This run uses the IHP SG13G2 PDK with a modified .lib file. The gates' delay, capacitance and power values were changed, so the results differ from those of the original IHP SG13G2. The other PDK files (.lef, .gds, wire RC) are unchanged.

### src/rtl/ckbuf_array_div_gate.sv
// rtl/ckbuf_array_div_gate.sv - multi-channel programmable-ratio clock-enable strobe tile
module ckbuf_array_div_gate #(
    parameter int unsigned NUM_CH      = 4,
    parameter int unsigned DIV_WIDTH   = 8,
    parameter int unsigned SYNC_STAGES = 2,
    parameter int unsigned DIV_RESET   = 0
) (
    input  logic                          clk,
    input  logic                          reset,
    input  logic [NUM_CH-1:0]             ckbuf_in,
    input  logic [NUM_CH*DIV_WIDTH-1:0]   cfg_div,
    input  logic [NUM_CH-1:0]             cfg_load,
    output logic [NUM_CH-1:0]             ckbuf_out,
    output logic [NUM_CH-1:0]             ckbuf_ack,
    output logic                          ckbuf_busy
);

    typedef enum logic [1:0] {
        ST_OFF   = 2'd0,
        ST_ARM   = 2'd1,
        ST_RUN   = 2'd2,
        ST_DRAIN = 2'd3
    } state_e;

    localparam logic [DIV_WIDTH-1:0] DIV_RST = DIV_WIDTH'(DIV_RESET);

    logic [NUM_CH-1:0] sync_q [SYNC_STAGES];
    logic [NUM_CH-1:0] s;
    logic [NUM_CH-1:0] ack_d;
    logic              busy_q;

    always_ff @(posedge clk) begin
        if (reset) begin
            for (int k = 0; k < SYNC_STAGES; k++) begin
                sync_q[k] <= '0;
            end
        end else begin
            sync_q[0] <= ckbuf_in;
            for (int k = 1; k < SYNC_STAGES; k++) begin
                sync_q[k] <= sync_q[k-1];
            end
        end
    end

    assign s = sync_q[SYNC_STAGES-1];

    genvar g;
    generate
        for (g = 0; g < NUM_CH; g++) begin : g_ch
            state_e                 state_q, state_d;
            logic [DIV_WIDTH-1:0]   cnt_q, cnt_d;
            logic [DIV_WIDTH-1:0]   active_q, active_d;
            logic [DIV_WIDTH-1:0]   shadow_q, shadow_d;
            logic                   pulse_q, pulse_d;
            logic                   ack_q;
            logic                   tc;

            assign tc = (cnt_q == active_q);

            always_comb begin
                state_d  = state_q;
                cnt_d    = cnt_q;
                active_d = active_q;
                // Shadow is the only thing cfg_load touches; active picks it up at the next boundary.
                shadow_d = cfg_load[g] ? cfg_div[g*DIV_WIDTH +: DIV_WIDTH] : shadow_q;
                pulse_d  = 1'b0;
                case (state_q)
                    ST_OFF: begin
                        cnt_d = '0;
                        if (s[g]) state_d = ST_ARM;
                    end
                    ST_ARM: begin
                        active_d = shadow_q;
                        cnt_d    = '0;
                        state_d  = ST_RUN;
                    end
                    ST_RUN: begin
                        pulse_d = tc;
                        if (tc) begin
                            cnt_d    = '0;
                            active_d = shadow_q;
                        end else begin
                            cnt_d = cnt_q + 1'b1;
                        end
                        if (!s[g]) state_d = ST_DRAIN;
                    end
                    ST_DRAIN: begin
                        pulse_d = tc;
                        if (tc) begin
                            cnt_d    = '0;
                            active_d = shadow_q;
                            state_d  = s[g] ? ST_RUN : ST_OFF;
                        end else begin
                            cnt_d = cnt_q + 1'b1;
                            if (s[g]) state_d = ST_RUN;
                        end
                    end
                    default: begin
                        state_d = ST_OFF;
                        cnt_d   = '0;
                    end
                endcase
            end

            assign ack_d[g] = (state_d == ST_RUN) || (state_d == ST_DRAIN);

            always_ff @(posedge clk) begin
                if (reset) begin
                    state_q  <= ST_OFF;
                    cnt_q    <= '0;
                    active_q <= DIV_RST;
                    shadow_q <= DIV_RST;
                    pulse_q  <= 1'b0;
                    ack_q    <= 1'b0;
                end else begin
                    state_q  <= state_d;
                    cnt_q    <= cnt_d;
                    active_q <= active_d;
                    shadow_q <= shadow_d;
                    pulse_q  <= pulse_d;
                    ack_q    <= ack_d[g];
                end
            end

            assign ckbuf_out[g] = pulse_q;
            assign ckbuf_ack[g] = ack_q;
        end
    endgenerate

    always_ff @(posedge clk) begin
        if (reset) begin
            busy_q <= 1'b0;
        end else begin
            busy_q <= |ack_d;
        end
    end

    assign ckbuf_busy = busy_q;

endmodule

### config.mk
export PLATFORM = ihp-sg13g2
export DESIGN_NAME = ckbuf_array_div_gate
export DESIGN_NICKNAME = d
export VERILOG_FILES = /design/src/rtl/ckbuf_array_div_gate.sv
export SDC_FILE = /design/constraint.sdc
export NUM_CORES = 1
export LEC_CHECK = 0
export BUFFER_PORTS_ARGS = -buffer_cell sg13g2_buf_2
export CORE_MARGIN = 22
export CORE_UTILIZATION = 53
export DETAILED_ROUTE_END_ITERATION = 10
export HOLD_SLACK_MARGIN = 0.15
export LIB_FILES = /design/modified/sg13g2_stdcell_typ_1p20V_25C.lib
export PLACE_DENSITY_LB_ADDON = 0.05
export REMOVE_ABC_BUFFERS = 1
export SLEW_MARGIN = 15
export SYNTH_ARGS = -nofsm -noshare
export SYNTH_HDL_FRONTEND = slang
export SYNTH_SLANG_ARGS = --single-unit
### constraint.sdc
create_clock -name clk -period 0.9 [get_ports clk]
set_input_delay 0.18 -clock clk [delete_from_list [all_inputs] [get_ports clk]]
set_output_delay 0.18 -clock clk [all_outputs]
set_load 0.005 [all_outputs]
### ihp-sg13g2_excerpts/config.mk
# Excerpt of ihp-sg13g2/config.mk
# The design's config.mk overrides what is set with ?=.
export DONT_USE_CELLS += \
sg13g2_lgcp_1 \
sg13g2_sighold \
sg13g2_slgcp_1 \
sg13g2_dfrbp_2
export IO_PLACER_V ?= Metal2
export IO_PLACER_H ?= Metal3
export MIN_ROUTING_LAYER    ?= Metal2
export MAX_ROUTING_LAYER    ?= Metal5
### ihp-sg13g2_excerpts/tech.lef
# Excerpt of ihp-sg13g2/lef/sg13g2_tech.lef
LAYER Metal1
  TYPE ROUTING ;
  DIRECTION HORIZONTAL ;
  PITCH 0.42 ;
  WIDTH 0.16 ;
END Metal1
LAYER Metal2
  TYPE ROUTING ;
  DIRECTION VERTICAL ;
  PITCH 0.48 ;
  WIDTH 0.20 ;
END Metal2
LAYER Metal3
  TYPE ROUTING ;
  DIRECTION HORIZONTAL ;
  PITCH 0.42 ;
  WIDTH 0.20 ;
END Metal3
LAYER Metal4
  TYPE ROUTING ;
  DIRECTION VERTICAL ;
  PITCH 0.48 ;
  WIDTH 0.20 ;
END Metal4
LAYER Metal5
  TYPE ROUTING ;
  DIRECTION HORIZONTAL ;
  PITCH 0.42 ;
  WIDTH 0.20 ;
END Metal5
# Excerpt of ihp-sg13g2/lef/sg13g2_stdcell.lef
SITE CoreSite
  CLASS CORE ;
  SIZE 0.48 BY 3.78 ;
END CoreSite
### ihp-sg13g2_excerpts/setRC.tcl
# Excerpt of ihp-sg13g2/setRC.tcl
# kohm/um and pF/um, for estimates until the routed wires are extracted.
set_layer_rc -layer Metal2 -resistance 2.53519E-03 -capacitance 1.69121E-04
set_layer_rc -layer Metal3 -resistance 1.54329E-03 -capacitance 1.82832E-04
set_layer_rc -layer Metal4 -resistance 6.31424E-04 -capacitance 1.66454E-04
set_layer_rc -layer Metal5 -resistance 6.84051E-04 -capacitance 8.57431E-05
set_wire_rc -signal -resistance 2.07259E-03 -capacitance 1.73072E-04
set_wire_rc -clock -resistance 2.48603E-03 -capacitance 1.44812E-04
### ihp-sg13g2_excerpts/modified/cells.lib
/* modified .lib: these are not the original PDK's values */
/* An excerpt, not the whole library; the values are the modified ones that the flow read. It holds,
   for a selection of cell families, the type with the most instances after synthesis (run 1). Some
   cells of the worst setup path after synthesis (run 1) are included. Delay tables are given for
   some arcs of that path, cut to the rows and columns near its slews and loads. Of an arc's
   conditions, only those that set its delay on the path are kept. Further tables are examples, with
   their first few index points only. Everything else is left out. */
/* /design/modified/sg13g2_stdcell_typ_1p20V_25C.lib (modified) */
library (sg13g2_stdcell_typ_1p20V_25C) {
  delay_model : table_lookup;
  capacitive_load_unit (1,pf);
  leakage_power_unit : "1pW";
  time_unit : "1ns";
  voltage_unit : "1V";
  input_threshold_pct_fall : 50;
  input_threshold_pct_rise : 50;
  nom_voltage : 1.2;
  output_threshold_pct_fall : 50;
  output_threshold_pct_rise : 50;
  slew_lower_threshold_pct_fall : 20;
  slew_lower_threshold_pct_rise : 20;
  slew_upper_threshold_pct_fall : 80;
  slew_upper_threshold_pct_rise : 80;
  power_lut_template (POWER_7x7ds1) {
    variable_1 : input_transition_time;
    variable_2 : total_output_net_capacitance;
  }
  lu_table_template (TIMING_DELAY_7x7ds1) {
    variable_1 : input_net_transition;
    variable_2 : total_output_net_capacitance;
  }
  power_lut_template (passive_POWER_7x1ds1) {
    variable_1 : input_transition_time;
  }
  cell (sg13g2_a21o_1) {
    area : 12.7008;
    pin (X) {
      direction : "output";
      function : "((A1*A2)+B1)";
      timing () {
        related_pin : "A1";
        timing_sense : positive_unate;
        timing_type : combinational;
        when : "!B1";
        cell_fall (TIMING_DELAY_7x7ds1) {
          index_1 ("0.0186, 0.0966");
          index_2 ("0.001, 0.0234");
          values ( \
            "0.061661, 0.104299", \
            "0.0816824, 0.124774" \
          );
        }
      }
    }
    pin (A1) {
      direction : "input";
      capacitance : 0.00244582;
    }
    pin (A2) {
      direction : "input";
      capacitance : 0.00252661;
    }
    pin (B1) {
      direction : "input";
      capacitance : 0.00236847;
    }
  }
  cell (sg13g2_a21oi_1) {
    area : 9.072;
    cell_leakage_power : 114.477;
    pin (Y) {
      direction : "output";
      function : "!((A1*A2)+B1)";
    }
    pin (A1) {
      direction : "input";
      capacitance : 0.00271253;
    }
    pin (A2) {
      direction : "input";
      capacitance : 0.00274454;
    }
    pin (B1) {
      direction : "input";
      capacitance : 0.00259046;
    }
  }
  cell (sg13g2_a21oi_2) {
    area : 14.5152;
    pin (Y) {
      direction : "output";
      function : "!((A1*A2)+B1)";
      timing () {
        related_pin : "A2";
        timing_sense : negative_unate;
        timing_type : combinational;
        cell_rise (TIMING_DELAY_7x7ds1) {
          index_1 ("0.0186, 0.0966");
          index_2 ("0.001, 0.0468");
          values ( \
            "0.0341669, 0.124434", \
            "0.0526276, 0.146634" \
          );
        }
      }
    }
    pin (A1) {
      direction : "input";
      capacitance : 0.00523174;
    }
    pin (A2) {
      direction : "input";
      capacitance : 0.00547225;
    }
    pin (B1) {
      direction : "input";
      capacitance : 0.0050761;
    }
  }
  cell (sg13g2_and3_1) {
    area : 12.7008;
    cell_leakage_power : 212.66;
    pin (X) {
      direction : "output";
      function : "(A*B*C)";
      timing () {
        related_pin : "A";
        timing_sense : positive_unate;
        timing_type : combinational;
        cell_rise (TIMING_DELAY_7x7ds1) {
          index_1 ("0.0186, 0.0966");
          index_2 ("0.001, 0.0234");
          values ( \
            "0.0827084, 0.152267", \
            "0.111964, 0.181993" \
          );
        }
      }
    }
    pin (A) {
      direction : "input";
      capacitance : 0.00230751;
    }
    pin (B) {
      direction : "input";
      capacitance : 0.00228811;
    }
    pin (C) {
      direction : "input";
      capacitance : 0.00229546;
    }
  }
  cell (sg13g2_buf_1) {
    area : 7.2576;
    cell_leakage_power : 137.896;
    pin (X) {
      direction : "output";
      function : "A";
    }
    pin (A) {
      direction : "input";
      capacitance : 0.00217285;
    }
  }
  cell (sg13g2_buf_4) {
    area : 14.5152;
    pin (X) {
      direction : "output";
      function : "A";
      timing () {
        related_pin : "A";
        timing_sense : positive_unate;
        timing_type : combinational;
        cell_fall (TIMING_DELAY_7x7ds1) {
          index_1 ("0.0186, 0.0966");
          index_2 ("0.001, 0.0936");
          values ( \
            "0.0661913, 0.134245", \
            "0.105836, 0.174958" \
          );
        }
      }
    }
    pin (A) {
      direction : "input";
      capacitance : 0.00355406;
    }
  }
  cell (sg13g2_dfrbpq_1) {
    area : 48.9888;
    cell_leakage_power : 433.939;
    pin (Q) {
      direction : "output";
      function : "IQ";
      timing () {
        related_pin : "CLK";
        timing_sense : non_unate;
        timing_type : rising_edge;
        cell_fall (TIMING_DELAY_7x7ds1) {
          index_1 ("0.0186, 0.0966, 0.174");
          index_2 ("0.001, 0.0234");
          values ( \
            "0.117257, 0.15893", \
            "0.145839, 0.187608", \
            "0.165055, 0.206801" \
          );
        }
      }
    }
    pin (CLK) {
      direction : "input";
      capacitance : 0.00293586;
      internal_power () {
        rise_power (passive_POWER_7x1ds1) {
          index_1 ("0.0186, 0.0966");
          values ( \
            "0.00684902, 0.00660951" \
          );
        }
      }
    }
    pin (D) {
      direction : "input";
      capacitance : 0.0015048;
    }
    pin (RESET_B) {
      direction : "input";
      capacitance : 0.00539186;
    }
    ff (IQ,IQN) {
      clear : "RESET_B'";
      clocked_on : "CLK";
      next_state : "D";
    }
  }
  cell (sg13g2_inv_1) {
    area : 5.4432;
    cell_leakage_power : 93.8748;
    pin (Y) {
      direction : "output";
      function : "!(A)";
      timing () {
        related_pin : "A";
        timing_sense : negative_unate;
        timing_type : combinational;
        cell_rise (TIMING_DELAY_7x7ds1) {
          index_1 ("0.0186, 0.0966, 0.174");
          index_2 ("0.001, 0.0234");
          values ( \
            "0.0213873, 0.0882928", \
            "0.0414267, 0.132474", \
            "0.0514377, 0.167471" \
          );
        }
      }
    }
    pin (A) {
      direction : "input";
      capacitance : 0.00260938;
    }
  }
  cell (sg13g2_nand3_1) {
    area : 9.072;
    cell_leakage_power : 91.544;
    pin (Y) {
      direction : "output";
      function : "!(A*B*C)";
      timing () {
        related_pin : "B";
        timing_sense : negative_unate;
        timing_type : combinational;
        cell_fall (TIMING_DELAY_7x7ds1) {
          index_1 ("0.174, 0.3294");
          index_2 ("0.001, 0.0234, 0.039");
          values ( \
            "0.100294, 0.264795, 0.363702", \
            "0.124324, 0.320868, 0.427454" \
          );
        }
      }
      internal_power () {
        related_pin : "C";
        rise_power (POWER_7x7ds1) {
          index_1 ("0.0186, 0.0966");
          index_2 ("0.001, 0.0234");
          values ( \
            "0.00167643, 0.00168492", \
            "0.00152509, 0.00160887" \
          );
        }
      }
    }
    pin (A) {
      direction : "input";
      capacitance : 0.00290857;
    }
    pin (B) {
      direction : "input";
      capacitance : 0.00303958;
    }
    pin (C) {
      direction : "input";
      capacitance : 0.00300896;
    }
  }
  cell (sg13g2_nor2_1) {
    area : 7.2576;
    cell_leakage_power : 95.362;
    pin (Y) {
      direction : "output";
      function : "!(A+B)";
    }
    pin (A) {
      direction : "input";
      capacitance : 0.00246295;
    }
    pin (B) {
      direction : "input";
      capacitance : 0.00236444;
    }
  }
  cell (sg13g2_nor4_2) {
    area : 21.7728;
    pin (Y) {
      direction : "output";
      function : "!(A+B+C+D)";
      timing () {
        related_pin : "A";
        timing_sense : negative_unate;
        timing_type : combinational;
        cell_rise (TIMING_DELAY_7x7ds1) {
          index_1 ("0.0186, 0.0966");
          index_2 ("0.001, 0.0468, 0.078");
          values ( \
            "0.118988, 0.413142, 0.610429", \
            "0.146226, 0.440968, 0.638963" \
          );
        }
      }
    }
    pin (A) {
      direction : "input";
      capacitance : 0.00466469;
    }
    pin (B) {
      direction : "input";
      capacitance : 0.0046309;
    }
    pin (C) {
      direction : "input";
      capacitance : 0.00459437;
    }
    pin (D) {
      direction : "input";
      capacitance : 0.00448252;
    }
  }
  cell (sg13g2_or2_1) {
    area : 9.072;
    cell_leakage_power : 144.768;
    pin (X) {
      direction : "output";
      function : "(A+B)";
      timing () {
        related_pin : "A";
        timing_sense : positive_unate;
        timing_type : combinational;
        cell_rise (TIMING_DELAY_7x7ds1) {
          index_1 ("0.0186, 0.0966");
          index_2 ("0.001, 0.0234, 0.039");
          values ( \
            "0.0569304, 0.123564, 0.167432", \
            "0.0944657, 0.161628, 0.205549" \
          );
        }
      }
    }
    pin (A) {
      direction : "input";
      capacitance : 0.00190094;
    }
    pin (B) {
      direction : "input";
      capacitance : 0.00176878;
    }
  }
  cell (sg13g2_tiehi) {
    area : 7.2576;
    cell_leakage_power : 58.6468;
    pin (L_HI) {
      direction : "output";
      function : "1";
    }
  }
  cell (sg13g2_xor2_1) {
    area : 14.5152;
    cell_leakage_power : 208.843;
    pin (X) {
      direction : "output";
      function : "(A^B)";
      timing () {
        related_pin : "B";
        timing_sense : positive_unate;
        timing_type : combinational;
        when : "!A";
        cell_fall (TIMING_DELAY_7x7ds1) {
          index_1 ("0.0186, 0.0966");
          index_2 ("0.001, 0.0234");
          values ( \
            "0.0526269, 0.0922194", \
            "0.0729157, 0.113447" \
          );
        }
      }
      internal_power () {
        related_pin : "B";
        rise_power (POWER_7x7ds1) {
          index_1 ("0.0186, 0.0966, 0.174");
          index_2 ("0.001, 0.0234, 0.039");
          values ( \
            "0.00727312, 0.00684456, 0.00662301", \
            "0.00655986, 0.00650303, 0.00635989", \
            "0.00640055, 0.00642222, 0.00631717" \
          );
        }
      }
    }
    pin (A) {
      direction : "input";
      capacitance : 0.00517074;
    }
    pin (B) {
      direction : "input";
      capacitance : 0.00462205;
    }
  }
}
# results with the modified .lib
* Cells and area after synthesis (run 1), for the excerpt's cell types *
cells by type
  cell              count  area (µm²)
  dfrbpq_1          117    5731.7
  nand3_1           50     453.6
  xor2_1            49     711.2
  nor2_1            44     319.3
  a21oi_1           42     381.0
  inv_1             42     228.6
  a21o_1            32     406.4
  buf_1             29     210.5
  a21oi_2           24     348.4
  nor4_2            8      174.2
  buf_4             5      72.6
  and3_1            5      63.5
  or2_1             4      36.3
  tiehi             1      7.3
  other types (13)  131    1304.4
  total             583    10448.9

* Cell delays on the worst setup path before layout (run 1) *
Ideal clock, no wire load.

start of the path
  kind = reg2reg
  launch clock arrival = 0.0000 ns

arc by arc
  cell      arc     edges       slew at the input (ns)  output load (pF)  arc delay (ns)
  dfrbpq_1  CLK->Q  rise->fall  0.0000                  0.0183            0.1427
  xor2_1    B->X    fall->fall  0.0488                  0.0047            0.0671
  nor4_2    A->Y    fall->rise  0.0364                  0.0124            0.1984
  nand3_1   B->Y    rise->fall  0.1768                  0.0034            0.1184
  buf_4     A->X    fall->fall  0.0752                  0.0337            0.1193
  buf_16    A->X    fall->fall  0.0442                  0.0255            0.0844
  a21o_1    A1->X   fall->fall  0.0229                  0.0054            0.0711
  a21oi_2   A2->Y   fall->rise  0.0231                  0.0015            0.0362

end of the path
  data arrival time = 0.8377 ns
  data required time = 0.8083 ns
  setup slack = -0.0294 ns

# results with the modified .lib
==> results.md, run 1 <==
- Sequential Power Share: 0.361
- Peak supply drop: around 11000 uV
- First-pass GRT wire length: between 30000 and 40000 microns
- Yosys top cell by area: dfrbpq_1
- RSZ-0062 raised after global routing: true
- Synth Flop Type: dfrbpq_1
- Reg-to-Reg Start: g_ch[0].active_q[3]
- Port bufs: 50
- Post-layout min period: between 1 and 1.5 ns
- Fmax: just under 1000 MHz
- Synth top area cells: dfrbpq_1 (55%), xor2_1 (6.8%), nand3_1 (4.3%), a21o_1 (3.9%), a21oi_1 (3.6%)
- Max Root-Sink Buffers: 3
- Routed len/inst: slightly below 20 microns
- Share of cells above drive strength 1: 0.219
- N_diodes: 0
- Count leader, synth: dfrbpq_1
- Combinational share of power: 0.073
- Max_cap viols: 0
- Final worst slack: -0.111 ns
- Setup crit end kind: flop
- CP Launch Type: flop
- H-tree depth: 5
- Area growth syn-to-layout: 46.9%
- Core Box Area: 19100 sq um
- Max Slew Vio Count: 0
- Final ANT Viol Nets: 0
- Worst min-delay path startpoint: cfg_load[2]
- YS warnings: 1
- Metal3 routed WL: 6950 microns
- Pwr Density: ~830 nW/um^2
- Critical path class: flop to flop
- Drt via density: just over 5
- Final GP Congestion: between 0.4 and 0.5
- Top cells by count, synth: dfrbpq_1 (117), nand3_1 (50), xor2_1 (49)
- Starting Density: 0.548
- Die Span X: ~180 microns
- Final #Nets: around 1000
- Fin Clk Skew: between 0.008 and 0.009 ns
- Vias in the first global route: approximately 4.9k
- WP data required: roughly 1.2 ns
- CTS Buf Count: ~50
- GR Util All Layers: 0.0775
- Total grt overflow: 0
- Initial antenna violation count: 0
- CP max FO: 8
- Worst-path clk slew: approximately 0.03 ns
- XOR/XNOR Fraction of Synth Area: 0.0847
- Total Wirelength: between 15000 and 20000 microns
- Violated checks: fanout limit, setup timing
- Cell variety after synth: 27
- Slew @ Worst Pin: between 0.3 and 0.4 ns
- Simple-gate share of the synthesized area: 0.186
- Die area: approximately 34000 sq um
- Worst-Skew Late Latency: 0.39 ns
- Fraction of synthesized area in multiplexers: 0
- Synth Register Bits: around 120
- Io pins: just over 50
- Clock network power share: 0.566
- Switching share of power: 0.200
- Final TNS setup: -3.06 ns
- # DRC: 0
- DIE HEIGHT: 184 microns
- Final hold vios: 0
- CTS sink count: about 120
- Pre-Repair DR Iteration Count: 5
- Status: complete, but fails checks
- Via count: about 4.8k
- HP Class: primary input to flop
- Fin util: 0.805
- Total Power: ~13 mW
- Routed Metal2 length: 11200 microns
- Hold Path Depth: 4
- Seq/Total Area, Yosys: 0.549
- CTS tree: built
- Pin count of the biggest net entering global routing: 17
- Cells after Synth: 583
- Well tap count: 0
- Initial DRC count: 281
- Site Rows: 36
- Worst reg2reg path depth: 7
- Post-synthesis cell area: 10400 sq um
- Setup Viol. Count Final: around 60
- Final period utilization: 1.12
- Hpwl dp: 11900 microns
- Compound-Gate Fraction of Synth Area: 0.114
- Critical path arrival: approximately 1.3 ns
- Leakage: 391 nW
- Share of the synthesized area in the top cell type: 0.549
- Metal4 wire len: 655 microns
- Max-fanout violation count: 1
- Slew HR: 0.871
- Post-Syn Area per Cell: 17.9 sq um
- Crit. Startpoint: g_ch[0].active_q[3]
- Pint: roughly 10 mW
- Root Driver: buf_8
- Largest family of logic cells by synthesized area: simple AND/OR/NAND/NOR gates
- Switching power total: 2.53 mW
final cells by class:
type / instances / area (sq um)
tie cells: 117 / 849
clock buffers: 49 / 1500
inverters: 42 / 229
repair buffers: 245 / 2820
clock inverters: 11 / 59.9
multi-input cells: 380 / 4110
fillers: 723 / 3720
flip-flops and latches: 117 / 5780
critical path: stages, from the launching register on:
cell and delay, ns:
dfrbpq_2 0.14, xor2_1 0.07, nor4_2 0.25, nand3_1 0.12, buf_2 0.14, buf_8 0.10
a21o_1 0.08, a21oi_2 0.04
state kept, by name, summed over array words and instances (netlist names):
name / count
ckbuf_busy: 1
g_ch.active_q: 32
g_ch.cnt_q: 32
g_ch.pulse_q: 4
g_ch.shadow_q: 32
g_ch.state_q: 8
sync_q: 8
per-stage QoR:
step	std cells	cell area (sq um)	setup slack (ns)	hold WS, ns
final	961	15300	-0.111	0.127
after global routing	961	15300	-0.175	0.159
after CTS	958	15200	-0.0792	0.169
after detailed placement	805	12100	-0.108	0.209
after global placement	805	12100	-0.0797	0.208
after floorplan	656	10800	-0.163	0.201
kinds of logic (layout without fill, tap and decap cells):
| family | count (synthesis) | count (layout) |
|---|---|---|
| compound gates | 103 | 103 |
| simple gates | 216 | 216 |
| other cells | 1 | 117 |
| xor+xnor | 61 | 61 |
| flops | 117 | 117 |
| buf+inv | 85 | 347 |
power by group through the flow:
stage | logic (mW) | clock network [mW] | registers (mW)
2_1_floorplan | 0.330 | 0 | 4.58
3_3_place_gp | 0.609 | 0 | 4.60
3_5_place_dp | 0.625 | 0 | 4.60
4_1_cts | 0.879 | 7.23 | 4.57
5_1_grt | 1.02 | 7.53 | 4.58
6_report | 0.923 | 7.18 | 4.57
path summary, 6_finish.rpt:
| check | to | slack, ns |
|---|---|---|
| worst min register to register | sync_q[0][5] | 0.21 |
| worst min-delay path | g_ch[2].shadow_q[0] | 0.13 |
| worst max register to register | g_ch[0].active_q[6] | -0.11 |
| worst max-delay path | g_ch[0].active_q[6] | -0.11 |
placed cells by master (no fill, tap or decap):
| cell | Yosys | final |
|---|---|---|
| tiehi | 1 | 117 |
| dfrbpq_1 | 117 | 92 |
| dlygate4sd3_1 | 0 | 81 |
| buf_1 | 29 | 81 |
| buf_2 | 5 | 69 |
| inv_1 | 42 | 53 |
| nand3_1 | 50 | 50 |
| xor2_1 | 49 | 49 |
| nand2_1 | 46 | 43 |
| buf_8 | 2 | 42 |
| a21oi_1 | 42 | 37 |
| nor2_1 | 44 | 33 |
| nand2b_1 | 33 | 33 |
| a21o_1 | 32 | 32 |
| a21oi_2 | 24 | 29 |
| dfrbpq_2 | 0 | 25 |
| buf_16 | 2 | 16 |
| xnor2_1 | 12 | 12 |
| nor2_2 | 0 | 11 |
| nor2b_1 | 10 | 10 |
| nor4_2 | 8 | 8 |
| nand4_1 | 8 | 8 |
| and3_1 | 5 | 5 |
| a22oi_1 | 5 | 5 |
| or2_1 | 4 | 4 |
| nand2_2 | 1 | 4 |
| buf_4 | 5 | 4 |
| and2_1 | 2 | 2 |
| nand3b_1 | 2 | 2 |
| nor3_2 | 0 | 2 |
| nor3_1 | 3 | 1 |
| dlygate4sd2_1 | 0 | 1 |
routing by layer:
metal,vias up,share of wire,GRT usage
Metal5,-,0,0
Metal3,94,0.37,0.104
Metal1,2633,-,-
Metal2,2110,0.60,0.219
Metal4,0,0.035,0.00133
repair_timing:
| item | CTS | global route |
|---|---|---|
| hold buffers | 83 | 1 |
| endpoints found under the hold margin | 43 | 1 |
| endpoints found under the setup margin | 71 | 82 |
| gates resized for setup | 29 | 33 |
| setup buffers | 10 | 5 |
| pin swaps | 59 | 31 |
Power figures use the tool's default switching activity.
==> run 2: changes to the inputs <==
--- a/config.mk
+++ b/config.mk
@@ -8,6 +8,7 @@
 export BUFFER_PORTS_ARGS = -buffer_cell sg13g2_buf_2
 export CORE_MARGIN = 22
 export CORE_UTILIZATION = 53
+export CTS_CLUSTER_DIAMETER = 120
 export DETAILED_ROUTE_END_ITERATION = 10
 export HOLD_SLACK_MARGIN = 0.15
 export LIB_FILES = /design/modified/sg13g2_stdcell_typ_1p20V_25C.lib
==> constraint.sdc (replaced) <==
create_clock -name clk -period 0.9 [get_ports clk]
set_input_delay 0.18 -clock clk [delete_from_list [all_inputs] [get_ports clk]]
set_output_delay 0.18 -clock clk [all_outputs]
set_load 0.02 [all_outputs]
# results with the modified .lib
==> results.md, run 2 (synthesis results as in run 1) <==
- Final hold vios: 0 (unchanged)
- Share of cells above drive strength 1: 0.219 (unchanged)
- Multi-input logic area: 4110 sq um (unchanged)
- Worst path slowest cell: nor4_2
- CTS sink count: 117 (unchanged)
- Routed Metal2 length: 11300 microns (+0.96%)
- WP data required: 1.19 ns (about the same)
- Final GP Congestion: 0.497 (unchanged)
- Pint: 10.2 mW (+0.16%)
- Well tap count: 0 (unchanged)
- Pwr Density: 825 nW/um^2 (-0.12%)
- Initial antenna violation count: 0 (unchanged)
- Hpwl dp: 11900 microns (unchanged)
- Max Root-Sink Buffers: 3 (unchanged)
- Root Driver: buf_8
- Initial DRC count: 228 (-19%)
- Worst-path clk slew: 0.03 ns (about the same)
- Fin Clk Skew: 0.00816 ns (+0.0000330 ns)
- HP Class: primary input to flop
- Commonest non-fill, non-tap cell in the layout: tiehi
- Fillers: 718 (-0.69%)
- # DRC: 0 (unchanged)
- Die area: 34000 sq um (unchanged)
- Leakage: 390 nW (-0.18%)
- Starting Density: 0.548 (unchanged)
- Top Registers: g_ch.active_q x32, g_ch.cnt_q x32, g_ch.shadow_q x32
- Slew @ Worst Pin: 0.328 ns (+0.00548 ns)
- Max Slew Vio Count: 0 (unchanged)
- Final worst slack: -0.111 ns (-0.000197 ns)
- Combinational share of power: 0.075 (+0.002)
- Critical path class: flop to flop
- Setup crit end kind: flop
- Critical path arrival: 1.30 ns (about the same)
- Via count: 4828 (-0.19%)
- CTS tree: built
- Violated checks: fanout limit, setup timing
- Max_cap viols: 0 (unchanged)
- Io pins: 51 (unchanged)
- Switching power total: 2.55 mW (+0.68%)
- Crit-path max cell delay: 0.25 ns (about the same)
- Area growth syn-to-layout: 47.4%
- Total Power: 12.7 mW (+0.26%)
- Pin count of the biggest net entering global routing: 17 (unchanged)
- Status: complete, but fails checks
- Port bufs: 50 (unchanged)
- # placed instances: 805 (unchanged)
- Critical-path cell list: xor2_1 -> nor4_2 -> nand3_1 -> buf_2 -> buf_8 -> a21o_1 -> a21oi_2
- CP Launch Type: flop
- Vias in the first global route: 4898 (-0.020%)
- Finished Layout Cells: 961 (unchanged)
- Peak supply drop: 11000 uV (+0.19%)
- Final period utilization: 1.12 (about the same)
- First-pass GRT wire length: 30300 microns (about the same)
- Sequential Power Share: 0.360 (about the same)
- CP max FO: 8 (unchanged)
- N_diodes: 0 (unchanged)
- Metal4 wire len: 561 microns (-14%)
- Crit-path leading delay family: simple AND/OR/NAND/NOR gates
- Routed len/inst: 19.6 microns (+0.14%)
- Total grt overflow: 0 (unchanged)
- Core Box Area: 19100 sq um (unchanged)
- CTS Buf Count: 49 (unchanged)
- Site Rows: 36 (unchanged)
- Post-layout min period: 1.01 ns (+0.000197 ns)
- RSZ-0062 raised after global routing: true
- WP buf/inv: 2 (unchanged)
- Setup Viol. Count Final: 62 (+1.6%)
- Commonest non-fill, non-tap cells in the layout: tiehi (117), dfrbpq_1 (92), dlygate4sd3_1 (81), buf_1 (81), buf_2 (65)
- Clock network power share: 0.565 (about the same)
- Final ANT Viol Nets: 0 (unchanged)
- Final #Nets: 994 (unchanged)
- Max-fanout violation count: 1 (unchanged)
- Fmax: 989 MHz (about the same)
- H-tree depth: 5 (unchanged)
- Switching share of power: 0.201 (+0.000830)
- DIE HEIGHT: 184 microns (unchanged)
- Worst-Skew Late Latency: 0.39 ns (about the same)
- Drt via density: 5.02 (-0.19%)
- GR Util All Layers: 0.0775 (about the same)
- Metal3 routed WL: 6960 microns (+0.17%)
- Die Span X: 184 microns (unchanged)
- Total Wirelength: 18900 microns (+0.14%)
- FF/Latch Area: 5780 sq um (unchanged)
- Pre-Repair DR Iteration Count: 4 (-1)
- Slew HR: 0.869 (-0.00218)
-- run 2: cell count changes in the layout (fill, tap and decap cells not counted) --
cell | before | now
buf_8 | 42 | 46
buf_2 | 69 | 65
-- run 2: worst reg2reg max path, stage by stage, from the launching register on --
cell and delay (ns):
dfrbpq_2 0.14, xor2_1 0.07, nor4_2 0.25, nand3_1 0.12, buf_2 0.14, buf_8 0.10, a21o_1 0.08, a21oi_2 0.04
-- run 2: area by class of cell --
type                       instances  share of cell area
sequential                       117               0.375
multi-input combinational        380               0.267
timing repair buffer             245               0.187
clock buffer                      49              0.0976
tie                              117              0.0551
inverter                          42              0.0148
clock inverter                    11             0.00389
-- run 2: worst paths after layout --
| path | slack, ns | startpoint | to | cells after the start |
|---|---|---|---|---|
| max | -0.11 | g_ch[0].active_q[3] | g_ch[0].active_q[6] | 7 |
| min reg2reg | 0.21 | sync_q[0][1] | sync_q[0][5] | 1 |
| max reg2reg | -0.11 | g_ch[0].active_q[3] | g_ch[0].active_q[6] | 7 |
| min | 0.13 | cfg_load[2] | g_ch[2].shadow_q[0] | 4 |
-- run 2: per-stage QoR --
stage | instance area, sq um | setup slack [ns] | setup TNS, ns | utilization | hold WS [ns]
2_1_floorplan | 10800 | -0.163 | -4.66 | - | 0.201
3_3_place_gp | 12100 | -0.0797 | -2.70 | 0.634 | 0.208
3_5_place_dp | 12100 | -0.108 | -3.84 | 0.634 | 0.209
4_1_cts | 15200 | -0.0792 | -2.46 | 0.799 | 0.169
5_1_grt | 15400 | -0.175 | -7.62 | 0.808 | 0.159
6_report | 15400 | -0.111 | -3.20 | 0.808 | 0.126
-- run 2: routing by layer --
layer | vias to the layer above | part of all wire | global-route usage
Metal2 | 2105 | 0.60 | 0.219
Metal1 | 2636 | - | -
Metal5 | - | 0 | 0
Metal4 | 0 | 0.030 | 0.00133
Metal3 | 87 | 0.37 | 0.104
-- run 2: what timing repair did --
| item | in CTS | in global routing |
|---|---|---|
| endpoints found under the hold margin | 43 | 1 |
| setup buffers | 10 | 5 |
| pin swaps | 59 | 31 |
| gates cloned | 0 | 0 |
| gates resized for setup | 32 | 35 |
| hold buffers | 83 | 1 |
| endpoints found under the setup margin | 73 | 83 |
-- run 2: power by group through the flow --
stage / sequential (mW) / combinational (mW) / clock [mW]
2_1_floorplan: 4.60 / 0.330 / 0
5_1_grt: 4.59 / 1.05 / 7.53
6_report: 4.57 / 0.953 / 7.18
3_5_place_dp: 4.60 / 0.640 / 0
4_1_cts: 4.57 / 0.900 / 7.23
3_3_place_gp: 4.60 / 0.623 / 0
==> run 3: changes to the inputs <==
--- a/config.mk
+++ b/config.mk
@@ -5,6 +5,7 @@
 export SDC_FILE = /design/constraint.sdc
 export NUM_CORES = 1
 export LEC_CHECK = 0
+export ABC_AREA = 1
 export BUFFER_PORTS_ARGS = -buffer_cell sg13g2_buf_2
 export CORE_MARGIN = 22
 export CORE_UTILIZATION = 53
# results with the modified .lib
==> results.md, run 3 <==
- Worst min-delay path startpoint: reset
- DIE HEIGHT: 180 microns (-2.2%)
- Crit-path max cell delay: 0.16 ns (-0.09 ns)
- Setup Viol. Count Final: 2 (-97%)
- Routed len/inst: 19.3 microns (-1.6%)
- Worst-Skew Late Latency: 0.45 ns (+0.06 ns)
- Cells after Synth: 564 (-3.3%)
- Area growth syn-to-layout: 40.8%
- CTS Buf Count: 49 (unchanged)
- WP data required: 1.25 ns (+0.06 ns)
- Violated checks: fanout limit, setup timing
- Synth Flop Type: dfrbpq_1
- Final hold vios: 0 (unchanged)
- Vias in the first global route: 4543 (-7.2%)
- Max Slew Vio Count: 0 (unchanged)
- Initial DRC count: 182 (-20%)
- Synth top area cells: dfrbpq_1 (58%), o21ai_1 (6.4%), a21oi_1 (6.3%), inv_1 (4.3%), nor2_1 (2.9%)
- Setup crit end kind: flop
- GR Util All Layers: 0.0723 (-0.00516)
- Critical path arrival: 1.27 ns (-0.03 ns)
- Via count: 4531 (-6.2%)
- Final GP Congestion: 0.490 (-1.4%)
- Final TNS setup: -0.0268 ns (+3.17 ns)
- Slew HR: 0.910 (+0.0406)
- Hpwl dp: 11400 microns (-4.8%)
- Reg-to-Reg Start: g_ch[0].active_q[5]
- Share of the synthesized area in the top cell type: 0.582 (+0.0330)
- Metal4 Resource Use GR: 0.00356 (+0.00223)
- Worst path slowest cell: dfrbpq_1
- Die Span X: 180 microns (-2.2%)
- Cell variety after synth: 30 (+11%)
- First-pass GRT wire length: 28000 microns (-7.7%)
- Critical path class: flop to flop
- Post-layout min period: 0.914 ns (-0.0963 ns)
- Final ANT Viol Nets: 0 (unchanged)
- CTS tree: built
- Pin count of the biggest net entering global routing: 17 (unchanged)
- Core Box Area: 18000 sq um (-5.8%)
- Worst-path clk slew: 0.04 ns (about the same)
- RSZ-0062 raised after global routing: true
- Crit-path leading delay family: simple AND/OR/NAND/NOR gates
- Site Rows: 35 (-2.8%)
- Final worst slack: -0.0145 ns (+0.0963 ns)
- Yosys top cell by area: dfrbpq_1
- Total grt overflow: 0 (unchanged)
- Top cells by count, synth: dfrbpq_1 (117), inv_1 (78), o21ai_1 (70)
- WP buf/inv: 2 (unchanged)
- Fmax: 1090 MHz (+11%)
- N_diodes: 0 (unchanged)
- Count leader, synth: dfrbpq_1
- Starting Density: 0.548 (+0.000560)
- Well tap count: 0 (unchanged)
- Slew @ Worst Pin: 0.226 ns (-0.102 ns)
- Die area: 32500 sq um (-4.3%)
- Critical-path cell list: xnor2_1 -> nand4_1 -> o21ai_1 -> buf_8 -> buf_8 -> nand3_1 -> a21oi_1
- Commonest non-fill, non-tap cells in the layout: tiehi (117), dfrbpq_1 (90), inv_1 (88)
- Most Used Layer, Global Route: Metal2
- Metal2 usage: 0.202 (-0.0162)
- Post-synthesis cell area: 9860 sq um (-5.7%)
- H-tree depth: 5 (unchanged)
- Synth Register Bits: 117 (unchanged)
- Reg2reg setup slack: -0.01 ns (+0.10 ns)
- Leakage: 399 nW (+2.2%)
- Pre-Repair DR Iteration Count: 4 (unchanged)
- Cell mode on critical path: buf_8
- CP max FO: 7 (-1)
- Commonest non-fill, non-tap cell in the layout: tiehi
- Drt via density: 5.00 (-0.56%)
- Max Root-Sink Buffers: 3 (unchanged)
- YS warnings: 1 (unchanged)
- Metal3 Usage GRT: 0.0966 (-0.00739)
- Fillers: 693 (-3.5%)
- Max-fanout violation count: 1 (unchanged)
- Fin Clk Skew: 0.0127 ns (+0.00455 ns)
- HP Class: primary input to flop
- # DRC: 0 (unchanged)
- Total Wirelength: 17500 microns (-7.1%)
- Top Registers: g_ch.active_q x32, g_ch.cnt_q x32, g_ch.shadow_q x32
- Post-Syn Area per Cell: 17.5 sq um (-2.5%)
- Final #Nets: 940 (-5.4%)
- Pwr Density: 714 nW/um^2 (-13%)
- Fin util: 0.772 (-0.0357)
- Crit. Startpoint: g_ch[0].active_q[5]
- Final period utilization: 1.02 (-0.107)
- Io pins: 51 (unchanged)
- Initial antenna violation count: 0 (unchanged)
- Seq/Total Area, Yosys: 0.582 (+0.0330)
- Share of cells above drive strength 1: 0.227 (+0.00860)
- Peak supply drop: 10700 uV (-3.2%)
- CTS sink count: 117 (unchanged)
- Max_cap viols: 0 (unchanged)
- Port bufs: 50 (unchanged)
- Status: complete, but fails checks
- Root Driver: buf_4
- CP Launch Type: flop
run 3: changes by cell type after synthesis, moves of 10 or more:
cell,before,now
inv_1,42,78
a21oi_1,42,68
a21oi_2,24,4
nand2b_1,33,6
nand2_1,46,8
o21ai_1,0,70
nor2_2,0,10
nor3_1,3,27
nand3_1,50,11
a21o_1,32,1
xor2_1,49,16
nand2_2,1,14
run 3: what timing repair did:
action / in CTS / in global routing
hold endpoints to repair: 56 / 1
endpoints found under the setup margin: 16 / 59
resized for setup: 12 / 55
setup buffers: 3 / 25
pin swaps: 4 / 20
hold buffers: 76 / 1
run 3: path summary, 6_finish.rpt:
path / endpoint / cells after the start
worst max-delay path: g_ch[0].active_q[2] / 7
worst min-delay path: g_ch[2].state_q[1] / 5
worst max register to register: g_ch[0].active_q[2] / 7
worst min register to register: sync_q[0][6] / 1
run 3: tightest hold or removal path, stage by stage:
cell and delay (ns):
buf_2 0.07, inv_1 0.07, buf_8 0.11, buf_2 0.10, and3_1 0.08
run 3: cell type report:
| type | count | area (sq um) | area share |
|---|---|---|---|
| Multi-Input combinational cell | 329 | 3330 | 0.240 |
| Clock buffer | 49 | 856 | 0.0617 |
| Clock inverter | 11 | 59.9 | 0.00432 |
| Tie cell | 117 | 849 | 0.0612 |
| Timing Repair Buffer | 205 | 2550 | 0.184 |
| Inverter | 79 | 445 | 0.0320 |
| Sequential cell | 117 | 5780 | 0.417 |
run 3: stage by stage:
step | cells | hold WS [ns] | instance area [sq um] | setup slack (ns) | power [mW]
2_1_floorplan | 642 | 0.193 | 10200 | -0.376 | 5.13
3_3_place_gp | 742 | 0.204 | 11200 | -0.00419 | 5.41
3_5_place_dp | 742 | 0.206 | 11200 | -0.0343 | 5.44
4_1_cts | 881 | 0.162 | 13400 | -0.00749 | 9.86
5_1_grt | 907 | 0.186 | 13900 | -0.114 | 10.4
6_report | 907 | 0.183 | 13900 | -0.0145 | 9.91
run 3: logic make-up after synthesis:
group	after synthesis	share of synthesized area
AOI/OAI and AO/OA	145	0.137
xor gates and xnor gates	34	0.0501
buffers and inverters	117	0.0906
DFF	117	0.582
other	1	0.000736
and+or+nand+nor	150	0.140
run 3: per-layer routing:
metal   part of all wire  up-vias  routed length [microns]
Metal1                 -     2474                        -
Metal2              0.59     1941                    10300
Metal3              0.37      116                     6430
Metal4             0.045        0                      787
Metal5                 0        -                        0
run 3: power breakdown:
part	internal, mW	switching [mW]
clock	2.58	1.57
combinational	0.578	0.496
sequential	4.58	0.106
